## config.mk

```make
export PLATFORM = ihp-sg13g2
export DESIGN_NAME = remap_cache_filler
export DESIGN_NICKNAME = d
export VERILOG_FILES = /design/src/rtl/remap_cache_filler_pkg.sv /design/src/rtl/remap_region_ctr.sv /design/src/rtl/remap_cache_filler.sv
export SDC_FILE = /design/constraint.sdc
export NUM_CORES = 1
export LEC_CHECK = 0
export BUFFER_PORTS_ARGS = -buffer_cell sg13g2_buf_2
export CORE_MARGIN = 20
export CORE_UTILIZATION = 57
export CTS_CLUSTER_DIAMETER = 80
export CTS_CLUSTER_SIZE = 7
export DETAILED_ROUTE_END_ITERATION = 8
export PLACE_DENSITY_LB_ADDON = 0.08
export SYNTH_ARGS = -nofsm -noshare
export SYNTH_HDL_FRONTEND = slang
export SYNTH_HIERARCHICAL = 1
export SYNTH_SLANG_ARGS = --single-unit
```

## constraint.sdc

```tcl
create_clock -name i_clk -period 2.3 [get_ports i_clk]
set_clock_uncertainty 0.1 [all_clocks]
set_input_delay 0.345 -clock i_clk [delete_from_list [all_inputs] [get_ports i_clk]]
set_output_delay 0.345 -clock i_clk [all_outputs]
set_load 0.05 [all_outputs]
```

## src/rtl/remap_cache_filler_pkg.sv

```systemverilog
// Shared sizing defaults and filler FSM encodings for the remap cache write side.
package remap_cache_filler_pkg;

    localparam int LOCAL_ADDR_BW0 = 6;
    localparam int DATA_BW        = 8;
    localparam int VSIZE          = 4;
    localparam int N_ICFG         = 3;

    localparam int CV_BW   = $clog2(VSIZE);
    localparam int HBW     = LOCAL_ADDR_BW0 - CV_BW;
    localparam int OCC_BW  = HBW + 1;
    localparam int ICFG_BW = $clog2(N_ICFG + 1);

    localparam logic [1:0] ST_IDLE  = 2'd0;
    localparam logic [1:0] ST_RUN   = 2'd1;
    localparam logic [1:0] ST_DRAIN = 2'd2;

endpackage

```

## src/rtl/remap_region_ctr.sv

```systemverilog
// Per-config ring region tracker: write pointer with wrap at size-1 and line occupancy.
module remap_region_ctr #(
    parameter int HBW    = remap_cache_filler_pkg::HBW,
    parameter int OCC_BW = HBW + 1
) (
    input  logic              i_clk,
    input  logic              i_rst,
    input  logic              i_clr,
    input  logic              i_inc,
    input  logic              i_dec,
    input  logic [OCC_BW-1:0] i_size,
    output logic [HBW-1:0]    o_wptr,
    output logic              o_full,
    output logic              o_empty,
    output logic              o_uflow
);

    logic [HBW-1:0]    r_wptr;
    logic [OCC_BW-1:0] r_occ;
    logic              w_last;
    logic [HBW-1:0]    w_wptr_nxt;

    assign w_last     = ({1'b0, r_wptr} == (i_size - OCC_BW'(1)));
    assign w_wptr_nxt = w_last ? '0 : r_wptr + HBW'(1);

    assign o_wptr  = r_wptr;
    assign o_full  = (r_occ == i_size);
    assign o_empty = (r_occ == '0);
    // A free against an empty region is dropped; a same-cycle fill cancels the free.
    assign o_uflow = i_dec & ~i_inc & o_empty;

    always_ff @(posedge i_clk) begin
        if (i_rst || i_clr) begin
            r_wptr <= '0;
            r_occ  <= '0;
        end else begin
            if (i_inc)
                r_wptr <= w_wptr_nxt;
            case ({i_inc, i_dec})
                2'b10:   r_occ <= r_occ + OCC_BW'(1);
                2'b01:   if (!o_empty) r_occ <= r_occ - OCC_BW'(1);
                default: r_occ <= r_occ;
            endcase
        end
    end

endmodule

```

## src/rtl/remap_cache_filler.sv

```systemverilog
// DRAM fill beats -> remap cache write strobe, with per-config ring credit tracking.
module remap_cache_filler #(
    parameter int LBW    = remap_cache_filler_pkg::LOCAL_ADDR_BW0,
    parameter int DBW    = remap_cache_filler_pkg::DATA_BW,
    parameter int VSIZE  = remap_cache_filler_pkg::VSIZE,
    parameter int N_ICFG = remap_cache_filler_pkg::N_ICFG,
    localparam int CV_BW   = $clog2(VSIZE),
    localparam int HBW     = LBW - CV_BW,
    localparam int ICFG_BW = $clog2(N_ICFG + 1),
    localparam int OCC_BW  = HBW + 1
) (
    input  logic                             i_clk,
    input  logic                             i_rst,
    input  logic                             i_cfg_dval,
    input  logic [N_ICFG-1:0][HBW-1:0]       i_bofs,
    input  logic [N_ICFG-1:0][OCC_BW-1:0]    i_bsize,
    input  logic                             i_flush,
    input  logic                             dramd_rdy,
    output logic                             dramd_ack,
    input  logic [ICFG_BW-1:0]               i_did,
    input  logic [VSIZE-1:0][DBW-1:0]        i_ddata,
    output logic                             wad_dval,
    output logic [ICFG_BW-1:0]               o_wid,
    output logic [HBW-1:0]                   o_whiaddr,
    output logic [VSIZE-1:0][DBW-1:0]        o_wdata,
    input  logic                             free_dval,
    input  logic [ICFG_BW-1:0]               i_free_id,
    output logic                             o_done,
    output logic                             o_underflow
);

    import remap_cache_filler_pkg::ST_IDLE;
    import remap_cache_filler_pkg::ST_RUN;
    import remap_cache_filler_pkg::ST_DRAIN;

    logic [1:0]                     r_state;
    logic [N_ICFG-1:0][HBW-1:0]     r_bofs;
    logic [N_ICFG-1:0][OCC_BW-1:0]  r_bsize;
    logic                           r_wad;
    logic [ICFG_BW-1:0]             r_wid;
    logic [HBW-1:0]                 r_whiaddr;
    logic [VSIZE-1:0][DBW-1:0]      r_wdata;
    logic                           r_done;
    logic                           r_underflow;

    logic [N_ICFG-1:0][HBW-1:0]     w_wptr;
    logic [N_ICFG-1:0]              w_full;
    logic [N_ICFG-1:0]              w_empty;
    logic [N_ICFG-1:0]              w_uflow;
    logic [N_ICFG-1:0]              w_inc;
    logic [N_ICFG-1:0]              w_dec;
    logic                           w_clr;
    logic                           w_sel_full;
    logic [HBW-1:0]                 w_sel_base;
    logic [HBW-1:0]                 w_sel_wptr;

    assign w_clr = (r_state == ST_IDLE) & i_cfg_dval;

    // Out-of-range ids never match a region, so they look permanently full.
    always_comb begin
        w_sel_full = 1'b1;
        w_sel_base = '0;
        w_sel_wptr = '0;
        for (int k = 0; k < N_ICFG; k++) begin
            if (i_did == ICFG_BW'(k)) begin
                w_sel_full = w_full[k];
                w_sel_base = r_bofs[k];
                w_sel_wptr = w_wptr[k];
            end
        end
    end

    assign dramd_ack = (r_state == ST_RUN) & dramd_rdy & ~w_sel_full;

    for (genvar k = 0; k < N_ICFG; k++) begin : g_region
        assign w_inc[k] = dramd_ack & (i_did == ICFG_BW'(k));
        assign w_dec[k] = free_dval & (r_state != ST_IDLE) & (i_free_id == ICFG_BW'(k));

        remap_region_ctr #(
            .HBW    (HBW),
            .OCC_BW (OCC_BW)
        ) u_ctr (
            .i_clk   (i_clk),
            .i_rst   (i_rst),
            .i_clr   (w_clr),
            .i_inc   (w_inc[k]),
            .i_dec   (w_dec[k]),
            .i_size  (r_bsize[k]),
            .o_wptr  (w_wptr[k]),
            .o_full  (w_full[k]),
            .o_empty (w_empty[k]),
            .o_uflow (w_uflow[k])
        );
    end

    always_ff @(posedge i_clk) begin
        if (i_rst) begin
            r_state     <= ST_IDLE;
            r_bofs      <= '0;
            r_bsize     <= '0;
            r_wad       <= 1'b0;
            r_wid       <= '0;
            r_whiaddr   <= '0;
            r_wdata     <= '0;
            r_done      <= 1'b0;
            r_underflow <= 1'b0;
        end else begin
            r_wad  <= dramd_ack;
            r_done <= 1'b0;
            if (dramd_ack) begin
                r_wid     <= i_did;
                r_whiaddr <= w_sel_base + w_sel_wptr;
                r_wdata   <= i_ddata;
            end
            if (|w_uflow)
                r_underflow <= 1'b1;
            case (r_state)
                ST_IDLE: begin
                    if (i_cfg_dval) begin
                        r_bofs  <= i_bofs;
                        r_bsize <= i_bsize;
                        r_state <= ST_RUN;
                    end
                end
                ST_RUN: begin
                    if (i_flush)
                        r_state <= ST_DRAIN;
                end
                ST_DRAIN: begin
                    // Wait for the last accepted beat's write to leave before idling.
                    if ((&w_empty) && !r_wad) begin
                        r_state <= ST_IDLE;
                        r_done  <= 1'b1;
                    end
                end
                default: r_state <= ST_IDLE;
            endcase
        end
    end

    assign wad_dval    = r_wad;
    assign o_wid       = r_wid;
    assign o_whiaddr   = r_whiaddr;
    assign o_wdata     = r_wdata;
    assign o_done      = r_done;
    assign o_underflow = r_underflow;

endmodule

```

## ihp-sg13g2_excerpts/config.mk

```make
# From ihp-sg13g2/config.mk (excerpt)
# A value set with ?= is a default, which the design's own settings replace.
export DONT_USE_CELLS += \
sg13g2_lgcp_1 \
sg13g2_sighold \
sg13g2_slgcp_1 \
sg13g2_dfrbp_2
export IO_PLACER_V ?= Metal2
export IO_PLACER_H ?= Metal3
export CORE_MARGIN ?= 17.5
export PLACE_DENSITY ?= 0.65
export MIN_ROUTING_LAYER    ?= Metal2
export MAX_ROUTING_LAYER    ?= Metal5
```

## ihp-sg13g2_excerpts/tech.lef

```lef
# From ihp-sg13g2/lef/sg13g2_tech.lef (excerpt)
LAYER Metal2
  TYPE ROUTING ;
  DIRECTION VERTICAL ;
  PITCH 0.48 ;
  WIDTH 0.20 ;
END Metal2
LAYER Metal3
  TYPE ROUTING ;
  DIRECTION HORIZONTAL ;
  PITCH 0.42 ;
  WIDTH 0.20 ;
END Metal3
LAYER Metal4
  TYPE ROUTING ;
  DIRECTION VERTICAL ;
  PITCH 0.48 ;
  WIDTH 0.20 ;
END Metal4
LAYER Metal5
  TYPE ROUTING ;
  DIRECTION HORIZONTAL ;
  PITCH 0.42 ;
  WIDTH 0.20 ;
END Metal5
# From ihp-sg13g2/lef/sg13g2_stdcell.lef (excerpt)
SITE CoreSite
  CLASS CORE ;
  SIZE 0.48 BY 3.78 ;
END CoreSite
```

## ihp-sg13g2_excerpts/setRC.tcl

```tcl
# From ihp-sg13g2/setRC.tcl (excerpt)
# Resistance in kohm and capacitance in pF, per um of wire. Final timing uses extracted values instead.
set_layer_rc -layer Metal2 -resistance 2.53519E-03 -capacitance 1.69121E-04
set_layer_rc -layer Metal3 -resistance 1.54329E-03 -capacitance 1.82832E-04
set_layer_rc -layer Metal4 -resistance 6.31424E-04 -capacitance 1.66454E-04
set_layer_rc -layer Metal5 -resistance 6.84051E-04 -capacitance 8.57431E-05
set_wire_rc -signal -resistance 2.07259E-03 -capacitance 1.73072E-04
set_wire_rc -clock -resistance 2.48603E-03 -capacitance 1.44812E-04
```

## ihp-sg13g2_excerpts/cells.lib

```liberty
/* Parts of the Liberty data used for synthesis and timing (excerpt, values as in the source). It
   holds, for a selection of cell families, the type with the most total area after synthesis (run
   1). Some cells of the worst setup path after synthesis (run 1) are included. Delay tables are
   given for some arcs of that path. Where several tables fit an arc's edges, the slowest sets its
   delay; tables that set no delay on this path are left out. Other cells, attributes and tables are
   omitted. */
/* ihp-sg13g2/lib/sg13g2_stdcell_typ_1p20V_25C.lib */
library (sg13g2_stdcell_typ_1p20V_25C) {
  delay_model : table_lookup;
  capacitive_load_unit (1,pf);
  leakage_power_unit : "1pW";
  time_unit : "1ns";
  voltage_unit : "1V";
  nom_temperature : 25;
  nom_voltage : 1.2;
  operating_conditions (sg13g2_stdcell_typ_1p20V_25C) {
    process : 1;
    temperature : 25;
    voltage : 1.2;
  }
  lu_table_template (TIMING_DELAY_7x7ds1) {
    variable_1 : input_net_transition;
    variable_2 : total_output_net_capacitance;
  }
  cell (sg13g2_a21oi_1) {
    area : 9.072;
    cell_leakage_power : 114.477;
    pin (Y) {
      direction : "output";
      function : "!((A1*A2)+B1)";
    }
    pin (A1) {
      direction : "input";
      capacitance : 0.00301392;
    }
    pin (A2) {
      direction : "input";
      capacitance : 0.00304949;
    }
    pin (B1) {
      direction : "input";
      capacitance : 0.00287829;
    }
  }
  cell (sg13g2_buf_2) {
    area : 9.072;
    pin (X) {
      direction : "output";
      function : "A";
      timing () {
        related_pin : "A";
        timing_sense : positive_unate;
        timing_type : combinational;
        cell_fall (TIMING_DELAY_7x7ds1) {
          index_1 ("0.0186, 0.0966, 0.174, 0.3294, 0.6408, 1.263, 2.5074");
          index_2 ("0.001, 0.0468, 0.078, 0.1296, 0.216, 0.36, 0.6");
          values ( \
            "0.0610477, 0.122568, 0.157706, 0.215185, 0.311077, 0.470558, 0.736255", \
            "0.0973287, 0.160149, 0.195372, 0.252816, 0.348678, 0.508213, 0.773823", \
            "0.121182, 0.185907, 0.221283, 0.278717, 0.374545, 0.533945, 0.799671", \
            "0.154834, 0.224317, 0.259635, 0.317004, 0.4127, 0.572011, 0.837483", \
            "0.200369, 0.278554, 0.314848, 0.371552, 0.466412, 0.625818, 0.890958", \
            "0.25536, 0.348347, 0.386094, 0.442896, 0.537948, 0.696205, 0.961124", \
            "0.323575, 0.436744, 0.478766, 0.539276, 0.635419, 0.794093, 1.05872" \
          );
        }
      }
    }
    pin (A) {
      direction : "input";
      capacitance : 0.00261926;
    }
  }
  cell (sg13g2_dfrbpq_1) {
    area : 48.9888;
    cell_leakage_power : 510.516;
    pin (Q) {
      direction : "output";
      function : "IQ";
    }
    pin (CLK) {
      direction : "input";
      capacitance : 0.00276968;
    }
    pin (D) {
      direction : "input";
      capacitance : 0.00141962;
    }
    pin (RESET_B) {
      direction : "input";
      capacitance : 0.00508666;
    }
    ff (IQ,IQN) {
      clear : "RESET_B'";
      clocked_on : "CLK";
      next_state : "D";
    }
  }
  cell (sg13g2_nand2_1) {
    area : 7.2576;
    cell_leakage_power : 81.2456;
    pin (Y) {
      direction : "output";
      function : "!(A*B)";
    }
    pin (A) {
      direction : "input";
      capacitance : 0.00288593;
    }
    pin (B) {
      direction : "input";
      capacitance : 0.00297812;
    }
  }
  cell (sg13g2_nor2_1) {
    area : 7.2576;
    cell_leakage_power : 82.9235;
    pin (Y) {
      direction : "output";
      function : "!(A+B)";
    }
    pin (A) {
      direction : "input";
      capacitance : 0.00304068;
    }
    pin (B) {
      direction : "input";
      capacitance : 0.00291906;
    }
  }
  cell (sg13g2_nor3_1) {
    area : 9.072;
    pin (Y) {
      direction : "output";
      function : "!(A+B+C)";
      timing () {
        related_pin : "C";
        timing_sense : negative_unate;
        timing_type : combinational;
        cell_rise (TIMING_DELAY_7x7ds1) {
          index_1 ("0.0186, 0.0966, 0.174, 0.3294, 0.6408, 1.263, 2.5074");
          index_2 ("0.001, 0.0234, 0.039, 0.0648, 0.108, 0.18, 0.3");
          values ( \
            "0.05497, 0.255903, 0.392517, 0.618077, 0.995398, 1.62475, 2.67217", \
            "0.079928, 0.28532, 0.42247, 0.648649, 1.02742, 1.6559, 2.70405", \
            "0.0963977, 0.315647, 0.452484, 0.678887, 1.0568, 1.68655, 2.73439", \
            "0.11943, 0.375461, 0.516709, 0.74326, 1.12112, 1.75048, 2.79877", \
            "0.152682, 0.473243, 0.633798, 0.873176, 1.25466, 1.88333, 2.93113", \
            "0.200094, 0.611651, 0.809913, 1.09075, 1.50509, 2.14683, 3.19143", \
            "0.268871, 0.802406, 1.05985, 1.41127, 1.91209, 2.6306, 3.7215" \
          );
        }
      }
    }
    pin (A) {
      direction : "input";
      capacitance : 0.00301098;
    }
    pin (B) {
      direction : "input";
      capacitance : 0.00302226;
    }
    pin (C) {
      direction : "input";
      capacitance : 0.00289876;
    }
  }
  cell (sg13g2_xnor2_1) {
    area : 14.5152;
    cell_leakage_power : 194.767;
    pin (Y) {
      direction : "output";
      function : "!(A^B)";
      timing () {
        related_pin : "A";
        timing_sense : positive_unate;
        timing_type : combinational;
        when : "B";
        cell_fall (TIMING_DELAY_7x7ds1) {
          index_1 ("0.0186, 0.0966, 0.174, 0.3294, 0.6408, 1.263, 2.5074");
          index_2 ("0.001, 0.0234, 0.039, 0.0648, 0.108, 0.18, 0.3");
          values ( \
            "0.071193, 0.16795, 0.232227, 0.338121, 0.51493, 0.809684, 1.30039", \
            "0.106734, 0.203694, 0.26812, 0.374088, 0.551458, 0.84564, 1.33683", \
            "0.130174, 0.227612, 0.291968, 0.397946, 0.575111, 0.869976, 1.36067", \
            "0.163839, 0.262362, 0.326809, 0.43271, 0.609731, 0.904456, 1.39557", \
            "0.210486, 0.31224, 0.376005, 0.482153, 0.658833, 0.953468, 1.44452", \
            "0.269102, 0.378545, 0.442499, 0.54727, 0.723865, 1.01858, 1.50942", \
            "0.341313, 0.465667, 0.529794, 0.635591, 0.811128, 1.10565, 1.59615" \
          );
        }
      }
    }
    pin (A) {
      direction : "input";
      capacitance : 0.00562179;
    }
    pin (B) {
      direction : "input";
      capacitance : 0.00508831;
    }
  }
}
```

Word-level counts from Yosys, hierarchy flattened
Cells that the tools add are included.
W data, S select, Z words.
{"block": "totals", "out_inout_bits": 42, "ramBits": 0, "latchBits": 0, "inputBits": 69, "rom_bits": 0, "register_bits": 97, "n_memories": 0}
{"block": "op_classes", "n_shift": 0, "bitwise": 21, "n_addsub": 13, "n_reduce_logical": 21, "n_eq_ne": 24, "n_div": 0, "mux": 23, "n_mul": 0, "n_lt_le_gt_ge": 0}
{"op": "$mux W4", "count": 9}
{"op": "$pmux W5 S2", "count": 3}
{"op": "$sub A5 B1 Y5 const B", "count": 6}
{"op": "$and A1 B1 Y1", "count": 16}
{"op": "$add A5 B1 Y5 const B", "count": 3}
{"op": "$eq A4 B5 Y1", "count": 3}
{"op": "$eq A5 B5 Y1", "count": 3}
{"op": "$logic_not A5 Y1", "count": 3}
{"op": "$mux W5", "count": 3}
{"op": "$add A4 B1 Y4 const B", "count": 3}
{"op": "$eq A2 B1 Y1 const B", "count": 6}
{"op": "$eq A2 B2 Y1 const B", "count": 6}
{"op": "$ne A2 B2 Y1 const B", "count": 6}
{"op": "$reduce_and A2 Y1", "count": 4}
{"op": "$reduce_bool A2 Y1", "count": 4}
{"op": "$logic_not A2 Y1", "count": 3}
{"op": "$mux W2", "count": 3}
{"op": "$pmux W2 S3", "count": 1}
{"op": "$reduce_and A3 Y1", "count": 2}
{"op": "$not A1 Y1", "count": 5}
{"op": "$add A4 B4 Y4", "count": 1}
{"op": "$mux W1", "count": 4}
{"op": "$reduce_or A3 Y1", "count": 1}
{"op": "$reduce_or A2 Y1", "count": 1}
{"op": "other kinds (3)", "count": 3}

Depth between registers and ports, before layout
Gate-level depths: netlist (run 1).
{"block": "depth", "word_depth": 11, "ltp_mapped": 17, "mapped_depth_nobuf": 14}

Modules after synthesis
The synthesis (run 1) kept the hierarchy.
{"mod": "remap_cache_filler", "instances": 1, "seq_area_each_um2": 3429.2, "area_per_inst_um2": 6016.2, "cells_per_inst": 361}
{"mod": "remap_region_ctr (g_region[1].u_ctr ...)", "instances": 2, "seq_area_each_um2": 440.9, "area_per_inst_um2": 1302.6, "cells_per_inst": 94}
{"mod": "remap_region_ctr (g_region[0].u_ctr)", "instances": 1, "seq_area_each_um2": 440.9, "area_per_inst_um2": 1328.0, "cells_per_inst": 97}

Least setup slack after synthesis (run 1)
Ideal clock, no wire load.
{"block": "synth_timing", "kind": "flip-flop to flip-flop", "from": "register g_region[0].u_ctr.r_occ[0]", "to": "register g_region[0].u_ctr.r_occ[4]", "required_time_ns": 2.080, "setup_slack_ns": 0.358, "setup_ns": 0.120, "t_arrival_ns": 1.722, "stages_incl_launch_ff": 16, "synth_period_minus_slack_ns": 1.942, "cell_sequence": "dfrbpq_1 buf_8 xnor2_1 nand3_1 nor3_1 mux2_2 mux2_1 nand2b_1 buf_2 buf_1 nor3_1 nand2b_1 mux2_2 a21oi_1 xnor2_1 nor2_1"}
{"block": "synth_via", "elab_chain_len": 10, "elab_cells_between_ends": 17, "cone_classes": "add/sub: 2; eq/ne: 4; mux: 5; bitwise: 3; reduce/logical: 3"}
{"element": "start: declaration", "line": "remap_region_ctr.sv:19", "rtl": "logic [OCC_BW-1:0] r_occ;"}
{"element": "start signal: assignment", "line": "remap_region_ctr.sv:40", "rtl": "2'b10: r_occ <= r_occ + OCC_BW'(1);"}
{"element": "start signal: assignment", "line": "remap_region_ctr.sv:41", "rtl": "2'b01: if (!o_empty) r_occ <= r_occ - OCC_BW'(1);"}
{"element": "start signal: assignment", "line": "remap_region_ctr.sv:42", "rtl": "default: r_occ <= r_occ;"}
{"element": "$eq A5 B5 Y1 *", "line": "remap_region_ctr.sv:27", "rtl": "assign o_full = (r_occ == i_size);"}
{"element": "net w_full[0]", "line": "remap_cache_filler.sv:47", "rtl": "logic [N_ICFG-1:0] w_full;"}
{"element": "$mux W1 * (3 in series)", "line": "remap_cache_filler.sv:65", "rtl": "if (i_did == ICFG_BW'(k)) begin"}
{"element": "$not A1 Y1 *", "line": "remap_cache_filler.sv:73", "rtl": "assign dramd_ack = (r_state == ST_RUN) & dramd_rdy & ~w_sel_full;"}
{"element": "$and A1 B1 Y1 *", "line": "remap_cache_filler.sv:73"}
{"element": "$and A1 B1 Y1 *", "line": "remap_cache_filler.sv:76", "rtl": "assign w_inc[k] = dramd_ack & (i_did == ICFG_BW'(k));"}
{"element": "net w_inc[0]", "line": "remap_cache_filler.sv:50", "rtl": "logic [N_ICFG-1:0] w_inc;"}
{"element": "$eq A2 B1 Y1 or $eq A2 B2 Y1 (tied branches)", "line": "remap_region_ctr.sv:39", "rtl": "case ({i_inc, i_dec})"}
{"element": "$ne A2 B2 Y1 (no source line) or $reduce_bool A2 Y1 (tied branches)"}
{"element": "$reduce_and A2 Y1 (no source line)"}
Mark *: on every way through the listed nets, which the timed path passes. The rest lies on a longest branch. The select of a mux whose other input is x is not followed.
A chain may end at the register's enable or synchronous reset.

Worst setup path in the final report (run 1)
{"block": "layout_timing", "from": "register r_bsize[0] (netlist bit)", "to": "register r_wdata, in the netlist o_wdata[28]"}
{"block": "layout_via", "elab_chain_len": 6}
{"element": "start: declaration", "line": "remap_cache_filler.sv:38", "rtl": "logic [N_ICFG-1:0][OCC_BW-1:0] r_bsize;"}
{"element": "start signal: assignment", "line": "remap_cache_filler.sv:121", "rtl": "r_bsize <= i_bsize;"}
{"element": "$eq A5 B5 Y1", "line": "remap_region_ctr.sv:27"}
{"element": "net w_full[0]", "line": "remap_cache_filler.sv:47"}
{"element": "$mux W1 (3 in series)", "line": "remap_cache_filler.sv:65"}
{"element": "$not A1 Y1", "line": "remap_cache_filler.sv:73"}
{"element": "$and A1 B1 Y1", "line": "remap_cache_filler.sv:73"}
{"element": "end signal: assignment", "line": "remap_cache_filler.sv:113", "rtl": "r_wdata <= i_ddata;"}
{"element": "end: declaration", "line": "remap_cache_filler.sv:42", "rtl": "logic [VSIZE-1:0][DBW-1:0] r_wdata;"}
The timed path passes the listed nets, and every way through them passes these cells.

The excerpt's cells in the synthesized netlist (run 1)
{"lib_cell": "dfrbpq_1", "count": 97, "total_area_um2": 4751.9}
{"lib_cell": "nand2_1", "count": 145, "total_area_um2": 1052.4}
{"lib_cell": "a21oi_1", "count": 76, "total_area_um2": 689.5}
{"lib_cell": "xnor2_1", "count": 31, "total_area_um2": 450.0}
{"lib_cell": "nor2_1", "count": 45, "total_area_um2": 326.6}
{"lib_cell": "nor3_1", "count": 21, "total_area_um2": 190.5}
{"lib_cell": "buf_2", "count": 7, "total_area_um2": 63.5}
{"lib_cell": "types not in the excerpt (31)", "count": 224, "total_area_um2": 2425.1}
{"lib_cell": "total", "count": 646, "total_area_um2": 9949.4}

Cell delays on the worst setup path before layout (run 1)
Ideal clock, no wire load.
{"block": "synth_path_start", "kind": "flip-flop to flip-flop", "launch_clk_at_ns": 0.0000}
{"lib_cell": "dfrbpq_1", "pins": "CLK -> Q", "edge_in_out": "rise -> fall", "input_slew_ns": 0.0000, "fanout": 1, "output_load_pF": 0.0084, "arc_delay_ns": 0.1635}
{"lib_cell": "buf_8", "pins": "A -> X", "edge_in_out": "fall -> fall", "input_slew_ns": 0.0358, "fanout": 9, "output_load_pF": 0.0305, "arc_delay_ns": 0.0816}
{"lib_cell": "xnor2_1", "pins": "A -> Y", "edge_in_out": "fall -> fall", "input_slew_ns": 0.0275, "fanout": 1, "output_load_pF": 0.0029, "arc_delay_ns": 0.0835}
{"lib_cell": "nand3_1", "pins": "B -> Y", "edge_in_out": "fall -> rise", "input_slew_ns": 0.0398, "fanout": 1, "output_load_pF": 0.0030, "arc_delay_ns": 0.0430}
{"lib_cell": "nor3_1", "pins": "A -> Y", "edge_in_out": "rise -> fall", "input_slew_ns": 0.0366, "fanout": 1, "output_load_pF": 0.0027, "arc_delay_ns": 0.0392}
{"lib_cell": "mux2_2", "pins": "A0 -> X", "edge_in_out": "fall -> fall", "input_slew_ns": 0.0294, "fanout": 1, "output_load_pF": 0.0027, "arc_delay_ns": 0.1253}
{"lib_cell": "mux2_1", "pins": "A0 -> X", "edge_in_out": "fall -> fall", "input_slew_ns": 0.0364, "fanout": 1, "output_load_pF": 0.0022, "arc_delay_ns": 0.1084}
{"lib_cell": "nand2b_1", "pins": "A_N -> Y", "edge_in_out": "fall -> fall", "input_slew_ns": 0.0333, "fanout": 1, "output_load_pF": 0.0026, "arc_delay_ns": 0.0755}
{"lib_cell": "buf_2", "pins": "A -> X", "edge_in_out": "fall -> fall", "input_slew_ns": 0.0318, "fanout": 6, "output_load_pF": 0.0189, "arc_delay_ns": 0.0913}
{"lib_cell": "buf_1", "pins": "A -> X", "edge_in_out": "fall -> fall", "input_slew_ns": 0.0420, "fanout": 10, "output_load_pF": 0.0288, "arc_delay_ns": 0.1303}
{"lib_cell": "nor3_1", "pins": "C -> Y", "edge_in_out": "fall -> rise", "input_slew_ns": 0.0962, "fanout": 6, "output_load_pF": 0.0168, "arc_delay_ns": 0.2242}
{"lib_cell": "nand2b_1", "pins": "A_N -> Y", "edge_in_out": "rise -> rise", "input_slew_ns": 0.2472, "fanout": 4, "output_load_pF": 0.0139, "arc_delay_ns": 0.1595}
{"lib_cell": "mux2_2", "pins": "S -> X", "edge_in_out": "rise -> fall", "input_slew_ns": 0.0777, "fanout": 1, "output_load_pF": 0.0028, "arc_delay_ns": 0.1883}
{"lib_cell": "a21oi_1", "pins": "B1 -> Y", "edge_in_out": "fall -> rise", "input_slew_ns": 0.0372, "fanout": 1, "output_load_pF": 0.0051, "arc_delay_ns": 0.0756}
{"lib_cell": "xnor2_1", "pins": "B -> Y", "edge_in_out": "rise -> rise", "input_slew_ns": 0.0734, "fanout": 1, "output_load_pF": 0.0030, "arc_delay_ns": 0.0968}
{"lib_cell": "nor2_1", "pins": "B -> Y", "edge_in_out": "rise -> fall", "input_slew_ns": 0.0639, "fanout": 1, "output_load_pF": 0.0014, "arc_delay_ns": 0.0356}
{"block": "synth_capture", "t_arrival_ns": 1.7217, "required_time_ns": 2.0799, "setup_slack_ns": 0.3582}

==> results of run 1 <==
-- worst register-to-register path, stage by stage, from the launching register on --
cell and delay [ns]:
dfrbpq_1 0.25, xnor2_1 0.12, nand3_1 0.10, nor3_1 0.15, mux2_2 0.14, mux2_1 0.10, nand2b_1 0.10, buf_1 0.17
buf_1 0.20, buf_1 0.17, buf_1 0.19, nand2_1 0.10, a21oi_1 0.08
-- power groups by stage --
| stage | sequential [µW] | combinational, µW | clock [µW] |
|---|---|---|---|
| after floorplan | 2420 | 184 | 0 |
| after detailed placement | 2400 | 311 | 0 |
| after global routing | 2380 | 347 | 1070 |
| after global placement | 2400 | 305 | 0 |
| final | 2380 | 315 | 982 |
| after CTS | 2370 | 312 | 1010 |
-- cell usage after synthesis, drive strengths merged, types with 10 or more instances --
cell type / n / area (µm²)
inv: 18 / 99.8
buf: 32 / 339
nand2b: 20 / 181
nand3b: 10 / 127
xnor2: 31 / 450
nor3: 22 / 207
a21oi: 76 / 689
mux2: 14 / 270
nand2: 146 / 1060
nand3: 13 / 118
xor2: 13 / 189
nand4: 10 / 109
nor2b: 15 / 140
dfrbpq: 97 / 4750
a22oi: 20 / 217
nor2: 45 / 327
o21ai: 22 / 200
-- layer usage --
layer | global-route usage | part of all wire | vias to the layer above
Metal3 | 0.138 | 0.43 | 84
Metal5 | 0 | 0 | -
Metal1 | - | - | 2633
Metal2 | 0.226 | 0.55 | 2140
Metal4 | 0 | 0.020 | 0
-- placed cells by master (no fill, tap or decap), drive strengths merged, types with 6 or more instances in the layout --
| cell type | instances |
|---|---|
| a21oi | 76 |
| a22oi | 20 |
| buf | 168 |
| dfrbpq | 97 |
| inv | 33 |
| mux2 | 14 |
| nand2 | 146 |
| nand2b | 20 |
| nand3 | 13 |
| nand3b | 10 |
| nand4 | 10 |
| nor2 | 45 |
| nor2b | 15 |
| nor3 | 22 |
| nor4 | 6 |
| o21ai | 22 |
| or2 | 9 |
| or3 | 8 |
| tiehi | 97 |
| xnor2 | 31 |
| xor2 | 13 |
-- layout make-up --
| cell class | count | area [µm²] | area share |
|---|---|---|---|
| inverters | 18 | 99.8 | 0.00828 |
| flip-flops and latches | 97 | 4750 | 0.394 |
| clock buffers | 17 | 392 | 0.0325 |
| repair buffers | 151 | 1300 | 0.108 |
| clock inverters | 15 | 81.6 | 0.00677 |
| multi-input cells | 495 | 4730 | 0.392 |
| tie cells | 97 | 704 | 0.0584 |
-- sequential cells by signal, summed over array words and instances, names as in the netlist --
register / count
r_bofs: 12
o_underflow: 1
o_wdata: 32
g_region.u_ctr/o_wptr: 12
o_whiaddr: 4
wad_dval: 1
r_bsize: 15
o_done: 1
o_wid: 2
g_region.u_ctr/r_occ: 15
r_state: 2
-- worst paths after layout --
| kind | from | to | cells past startpoint |
|---|---|---|---|
| max | r_bsize[0] | o_wdata[28] | 12 |
| min | i_bsize[4] | r_bsize[4] | 3 |
| max reg2reg | r_bsize[0] | o_wdata[28] | 12 |
| min reg2reg | r_bofs[2] | r_bofs[2] | 2 |
-- stage by stage --
stage,total power [µW],worst slack (ns),hold WS (ns),cells,utilization
after floorplan,2610,0.358,0.177,739,-
after detailed placement,2710,0.239,0.191,858,0.685
after global routing,3790,0.0352,0.0386,890,0.713
final,3670,0.219,0.0770,890,0.713
after global placement,2700,0.310,0.186,858,0.685
after CTS,3690,0.186,0.0618,890,0.713
-- kinds of logic after synthesis --
group / synth area share
other: 0.00292
multiplexers: 0.0272
AND/OR/NAND/NOR: 0.269
flip-flops: 0.478
buffers and inverters: 0.0441
AO/OA/AOI/OAI: 0.115
XOR/XNOR: 0.0642
==> flow_summary.yaml, run 1 <==
setup_path:
  critical-path-top-delay-family: "buffers and inverters"
  crit_top_cell: "buf_1"
  worst_path_max_delay_cell: "dfrbpq_1"
  worst-path-buf-inv: 4
  startpoint_type: "flip-flop"
  crit_type: "reg -> reg"
  cp_max_fo: 8
  reg2reg_slack_ns: 0.22
  path_cells: "xnor2_1 -> nand3_1 -> nor3_1 -> mux2_2 -> mux2_1 -> nand2b_1 -> buf_1 -> buf_1 -> buf_1 -> buf_1 -> nand2_1 -> a21oi_1"
  required_ns: 2.41
  cp.arrival_ns: 2.19
  slowest_delay_ns: 0.25
  end_kind: "flip-flop"
status:
  outcome: "finished with violations"
  violations: "max-fanout violations"
drt:
  via_per_inst: 5.46
  drtAntennaViolNets: 0
  metal4_wirelength_um: 383
  drc_errors: 0
  wl_per_cell_um: 21.7
  drt_iter0_markers: 232
  dr.pass1.iters: 4
  wl_metal2_mm: 10.7
  vias: 4857
  wl_mm: 19.3
  wl_metal3_mm: 8.22
pwr:
  seqPwrFrac: 0.647
  p_int_uw: 3020
  vdd_drop_max_uv: 3570
  p_per_area_mw_per_mm2: 304
  p_comb_frac: 0.086
  power.switching_uw: 655
  p_clk_frac: 0.267
  p_leak_uw: 0.354
  sw_frac_of_total: 0.179
cts:
  clk_pin_slew_ns: 0.04
  cts_root_buffer: "buf_4"
  cts.sinks: 97
  postCtsResizedCells: 0
  clk_latency_ns: 0.34
  cts_buffers: 17
  clk_path_buf_depth: 2
  post-cts-setup-buffers: 0
  cts_tree: "built"
  h-tree-depth: 4
  cts_hold_buf: 0
synthesis:
  syn_inst: 646
  syn_avg_cell_area_um2: 15.4
  ys_warn_count: 6
  ys_seq_area_frac: 0.478
  synth_cell_type_count: 38
  ys_seq_elements: 97
  netlist_area_mm2: 0.00995
  synthFlopType: "dfrbpq_1"
worst_hold_path:
  holdCritPathClass: "in -> reg"
sta:
  tightest_slew_ns: 0.298
  drv_fanout: 1
  final-setup-viol-count: 0
  rsz0062_at_grt: "no"
  slew_violations: 0
  slew_headroom: 0.881
  max_freq_ghz: 0.481
  fin_crit_ns: 2.08
  final_hold_viol_count: 0
  fin_crit_sh: 0.905
  final.setup.tns_ns: 0
global_routing:
  grt_pass1_vias: 4907
  grt-ovfl-total: 0
  grt_max_degree: 17
  antenna_found_initial: 0
  track_usage: 0.0885
  grt_pass1_wl_mm: 30.4
floorplanning:
  tapCellCount: 0
  die_w_um: 172
  core_mm2: 0.0169
  die-area_mm2: 0.0296
  row_count: 34
  die_y_um: 172
  floorplan.initialDensity: 0.589
  pin_count: 111
flow_run:
  cap_violations: 0
final_layout:
  area_growth_pct: 21.2
  drive_above_1_share: 0.165
  final_area_mm2: 0.0121
  nFillCells: 846
  final_nets: 946
  antenna_cells: 0
placed_design:
  gp_congestion: 0.536
  dp_hpwl_mm: 15.6
  postPlaceCellArea_mm2: 0.0116
  port_buffers: 110
(Power assumes the default switching activity.)
==> run 2: changes to the inputs <==
CORE_UTILIZATION = 51   (was 57)
PLACE_DENSITY = 0.75   (was not set)
PLACE_DENSITY_LB_ADDON = not set   (was 0.08)
clock period = 1.8 ns   (was 2.3 ns; I/O delays follow)
==> run 2 against run 1 <==
The run ends with max-fanout violations, negative setup slack unresolved. Clock power rose by 110%. Largest power group unchanged. Core utilization shrank 1.6 points. Critical path type unchanged. Register-to-register slack got worse by 0.24 ns.
==> flow_summary.yaml, run 2 (synthesized netlist as in run 1, its figures left out) <==
worst_hold_path:
  min_path_cells: 3
  holdCritPathClass: "in -> reg"
  min-delay-start: "i_ddata[17]"
global_routing:
  antenna_found_initial: 0
  grt_pass1_vias: 5134
  grt_pass1_wl_mm: 32.7
  grt-ovfl-total: 0
  grt_max_degree: 17
  track_usage: 0.0878
cts:
  clk_latency_ns: 0.30
  cts_root_buffer: "buf_8"
  cts_tree: "built"
  cts_buffers: 17
  h-tree-depth: 4
  cts.sinks: 97
  clk_pin_slew_ns: 0.03
  clk_path_buf_depth: 2
  cts_hold_buf: 0
sta:
  final_hold_viol_count: 0
  final-setup-viol-count: 2
  setup_ws_ns: -0.0195
  slew_violations: 0
  slew_headroom: 0.865
  fin_crit_ns: 1.82
  drv_fanout: 1
  max_freq_ghz: 0.550
  tightest_slew_ns: 0.337
  fin_crit_sh: 1.01
  rsz0062_at_grt: "yes"
floorplanning:
  row_count: 36
  tapCellCount: 0
  core_mm2: 0.0189
  die-area_mm2: 0.0323
  die_w_um: 180
  floorplan.initialDensity: 0.525
  die_y_um: 180
  pin_count: 111
setup_path:
  cp.arrival_ns: 1.89
  crit_type: "reg -> reg"
  end_kind: "flip-flop"
  r2r-start: "g_region[2].u_ctr/r_occ[0]"
  setup.worst_path.start: "g_region[2].u_ctr/r_occ[0]"
  startpoint_type: "flip-flop"
  reg2regPathDepth: 13
  cp_max_fo: 3
  required_ns: 1.88
final_layout:
  register_area_mm2: 0.00477
  area_growth_pct: 32.8
  post-route-util: 0.698
  final_common_cell: "nand2_1"
  nFillCells: 943
  antenna_cells: 0
  multi_input_area_mm2: 0.00485
  final_nets: 1008
  largest_reg_flops: 32
  final_cell_mix: "143 x nand2_1, 119 x buf_2, 97 x tiehi, 86 x buf_1, 85 x dfrbpq_1"
  drive_above_1_share: 0.206
pwr:
  p_per_area_mw_per_mm2: 418
  p_int_uw: 4560
  p_clk_frac: 0.367
  vdd_drop_max_uv: 5670
  p_leak_uw: 0.431
  p_comb_frac: 0.085
  seqPwrFrac: 0.548
  sw_frac_of_total: 0.175
  power.switching_uw: 970
drt:
  wl_mm: 21.3
  dr.pass1.iters: 5
  drc_errors: 0
  via_per_inst: 5.47
  drt_iter0_markers: 291
  drtAntennaViolNets: 0
  wl_per_cell_um: 22.4
  vias: 5206
status:
  outcome: "finished with violations"
  violations: "max-fanout violations, negative setup slack"
flow_run:
  cap_violations: 0
placed_design:
  dp_slack_ns: -0.120
  gp_congestion: 0.505
  port_buffers: 110
  dp_hpwl_mm: 16.7
## run 2: cell types whose count changed in the layout (fill, tap and decap cells not counted), sizes merged
cell,before,now
buf,168,230
## run 2: power groups by stage
stage               clock (µW)  sequential, µW  combinational, µW
global placement             0            3050                425
CTS                       2060            3030                453
floorplan                    0            3100                236
finish                    2030            3030                470
global route              2140            3030                515
detailed placement           0            3050                435
## run 2: worst max-delay path: stages, from the launching register on
cell and delay (ns):
dfrbpq_1 0.19, xor2_1 0.14, nor3_2 0.07, or2_2 0.14, mux2_1 0.12, nand2b_2 0.13, buf_2 0.10, nor3_2 0.12
buf_2 0.13, nand2b_1 0.09, buf_2 0.11, a22oi_1 0.10, xnor2_1 0.11, nor2_1 0.04
## run 2: path summary, 6_finish.rpt
path	endpoint	slack [ns]
max	g_region[0].u_ctr/r_occ[2]	-0.02
min	o_wdata[17]	0.04
max reg2reg	g_region[0].u_ctr/r_occ[2]	-0.02
min reg2reg	o_whiaddr[1]	0.20
## run 2: what timing repair did
item | CTS | global route
setup endpoints to repair | 41 | 57
endpoints found under the hold margin | 0 | 0
cloned | 0 | 0
setup buffers | 4 | 7
pin swaps | 7 | 18
resized for setup | 21 | 35
## run 2: through the flow
stage	total power [µW]	std cells	TNS [ns]	instance area (µm²)	hold WS (ns)
final	5530	952	-0.0203	13200	0.0418
after floorplan	3330	739	-0.110	10700	0.177
after CTS	5540	946	-0.0394	13000	0.0174
after detailed placement	3490	910	-2.05	12000	0.189
after global routing	5690	952	-1.61	13200	0.0213
after global placement	3480	910	-1.27	12000	0.186
## run 2: routing by layer
metal   vias up  routed length, µm  GRT usage
Metal5        -                 39          0
Metal4        6                772    0.00198
Metal3      149               8210      0.123
Metal2     2293              12300      0.240
Metal1     2758                  -          -
## run 2: cell type report
cell class / instances / share of cell area
Multi-Input combinational cell: 495 / 0.367
Sequential cell: 97 / 0.361
Timing Repair Buffer: 213 / 0.147
Clock buffer: 17 / 0.0567
Tie cell: 97 / 0.0533
Inverter: 18 / 0.00810
Clock inverter: 15 / 0.00618
==> run 3: changes to the inputs <==
CORE_UTILIZATION = 61   (was 51)
PLACE_DENSITY = 0.85   (was 0.75)
SYNTH_HIERARCHICAL = not set   (was 1)
clock period = 2.3 ns   (was 1.8 ns; I/O delays follow)
==> run 3 against run 2 <==
Sequential share of layout area rose by 3.5 points. Largest power group unchanged. Largest cell class is now sequential cells. Hold slack improved by 0.039 ns. Global-route usage rose by 0.75 points. Cell count fell by 9.0%. Die area fell by 12%. Combinational power fell by 34%. Critical path type is now reg -> out. Wire length fell by 6.5%. The flow finishes with violations (max-fanout violations). Via count fell by 6.1%. Register-to-register slack improved by 0.49 ns. Final area fell by 9.3%. Clock-buffer cell count did not move. Flip-flop and latch count did not move.
==> flow_summary.yaml, run 3 <==
final_layout:
  final_common_cell: "buf_2"
  final_nets: 922
  drive_above_1_share: 0.163
  register_area_mm2: 0.00475
  antenna_cells: 0
  final_cell_mix: "110 x buf_2, 107 x nand2_1, 97 x dfrbpq_1, 97 x tiehi, 80 x a21oi_1"
  multi_input_area_mm2: 0.00471
  post-route-util: 0.747
  area_growth_pct: 18.1
  largest_reg_flops: 32
  nFillCells: 722
floorplanning:
  row_count: 33
  tapCellCount: 0
  die_y_um: 169
  die-area_mm2: 0.0286
  floorplan.initialDensity: 0.633
  pin_count: 111
  core_mm2: 0.0160
  die_w_um: 169
synthesis:
  ys_seq_area_frac: 0.468
  ys_warn_count: 1
  synth_cell_type_count: 36
  syn_avg_cell_area_um2: 15.8
  synthFlopType: "dfrbpq_1"
  synth.most_common_cell: "nand2_1"
  synth_top_area_cell: "dfrbpq_1"
  yosysTopAreaCellShare: 0.468
  ys_seq_elements: 97
  ys_top_cells_by_area: "dfrbpq_1 47%, nand2_1 7.7%, a21oi_1 7.2%"
  syn_inst: 641
  netlist_area_mm2: 0.0101
  synth_common_cells: "107 x nand2_1, 97 x dfrbpq_1, 80 x a21oi_1"
drt:
  wl_metal3_mm: 8.42
  vias: 4889
  wl_mm: 19.9
  drt_iter0_markers: 207
  via_per_inst: 5.65
  wl_per_cell_um: 23.0
  dr.pass1.iters: 5
  drc_errors: 0
  metal4_wirelength_um: 769
  wl_metal2_mm: 10.7
  drtAntennaViolNets: 0
setup_path:
  worst_path_max_delay_cell: "dfrbpq_1"
  cp.arrival_ns: 1.49
  crit_type: "reg -> out"
  slowest_delay_ns: 0.24
  cp_max_fo: 8
  startpoint_type: "flip-flop"
  required_ns: 1.86
  end_kind: "primary output"
  path_cells: "xor2_1 -> nor3_1 -> a22oi_1 -> a21oi_2 -> inv_1 -> buf_2"
sta:
  drv_fanout: 1
  slew_violations: 0
  final.setup.tns_ns: 0
  rsz0062_at_grt: "no"
  fin_crit_ns: 1.94
  slew_headroom: 0.849
  final_hold_viol_count: 0
  fin_crit_sh: 0.842
  final-setup-viol-count: 0
  tightest_slew_ns: 0.380
  max_freq_ghz: 0.516
cts:
  clk_pin_slew_ns: 0.04
  clk_latency_ns: 0.33
  cts.sinks: 97
  cts_root_buffer: "buf_4"
  post-cts-setup-buffers: 0
  cts_buffers: 17
  postCtsResizedCells: 0
  cts_hold_buf: 0
  cts_tree: "built"
  clk_path_buf_depth: 2
  h-tree-depth: 4
pwr:
  vdd_drop_max_uv: 3910
  p_leak_uw: 0.319
  p_per_area_mw_per_mm2: 305
global_routing:
  grt_pass1_wl_mm: 31.6
  grt_max_degree: 17
  antenna_found_initial: 0
  grt-ovfl-total: 0
  grt_pass1_vias: 4972
  track_usage: 0.0953
placed_design:
  dp_hpwl_mm: 16.3
  gp_congestion: 0.578
  port_buffers: 110
worst_hold_path:
  holdCritPathClass: "in -> reg"
status:
  outcome: "finished with violations"
  violations: "max-fanout violations"
flow_run:
  cap_violations: 0
[run 3: cell types whose count changed after synthesis, moves of 11 or more]
| cell | delta |
|---|---|
| and2_1 | +11 |
| nand2_1 | -38 |
| nand2b_1 | +29 |
| nor2_1 | -11 |
| xnor2_1 | -21 |
[run 3: cell families after synthesis]
logic type	Yosys count	share of synthesized area
and+or+nand+nor	304	0.264
DFF	97	0.468
xor gates and xnor gates	33	0.0472
muxes	15	0.0268
buffers and inverters	63	0.0670
AOI/OAI and AO/OA	128	0.126
other	1	0.000715
[run 3: worst paths after layout]
kind | depth (start not counted) | endpoint | slack (ns) | from
max | 6 | dramd_ack | 0.36 | g_region[2].u_ctr.r_occ[0]
max reg2reg | 9 | o_wdata[18] | 0.47 | g_region[2].u_ctr.r_occ[0]
min | 3 | r_bsize[5] | 0.08 | i_bsize[5]
min reg2reg | 2 | o_wdata[29] | 0.19 | o_wdata[29]
[run 3: final cells by class]
type / instances / area share
repair buffers: 150 / 0.108
tie cells: 97 / 0.0588
multi-input cells: 480 / 0.393
inverters: 10 / 0.00454
flip-flops and latches: 97 / 0.397
clock inverters: 15 / 0.00681
clock buffers: 17 / 0.0327
[run 3: report_power, final]
part / switching, µW / total (µW) / internal, µW
clock: 427 / 972 / 544
sequential: 30.5 / 2380 / 2350
combinational: 191 / 311 / 121
[run 3: critical path, delay by kind of cell (launching register included)]
kind                   cells  cell delay, ns
XOR/XNOR                   1            0.14
buffers and inverters      2            0.22
AND/OR/NAND/NOR            1            0.24
flip-flops                 1            0.24
AO/OA/AOI/OAI              2            0.31
[run 3: per-layer routing]
metal | GRT usage | vias up | share of wire
Metal5 | 0 | - | 0
Metal4 | 0.00353 | 0 | 0.039
Metal3 | 0.145 | 132 | 0.42
Metal2 | 0.245 | 2180 | 0.54
Metal1 | - | 2577 | -
[run 3: stage by stage]
stage | hold slack (ns) | power [µW] | worst slack [ns] | instance area (µm²) | std cells
finish | 0.0805 | 3660 | 0.364 | 12000 | 866
floorplan | 0.177 | 2610 | 0.810 | 10800 | 737
global route | 0.0399 | 3780 | 0.218 | 12000 | 866
CTS | 0.0643 | 3680 | 0.368 | 12000 | 866
global placement | 0.181 | 2700 | 0.479 | 11500 | 834
detailed placement | 0.188 | 2710 | 0.367 | 11500 | 834
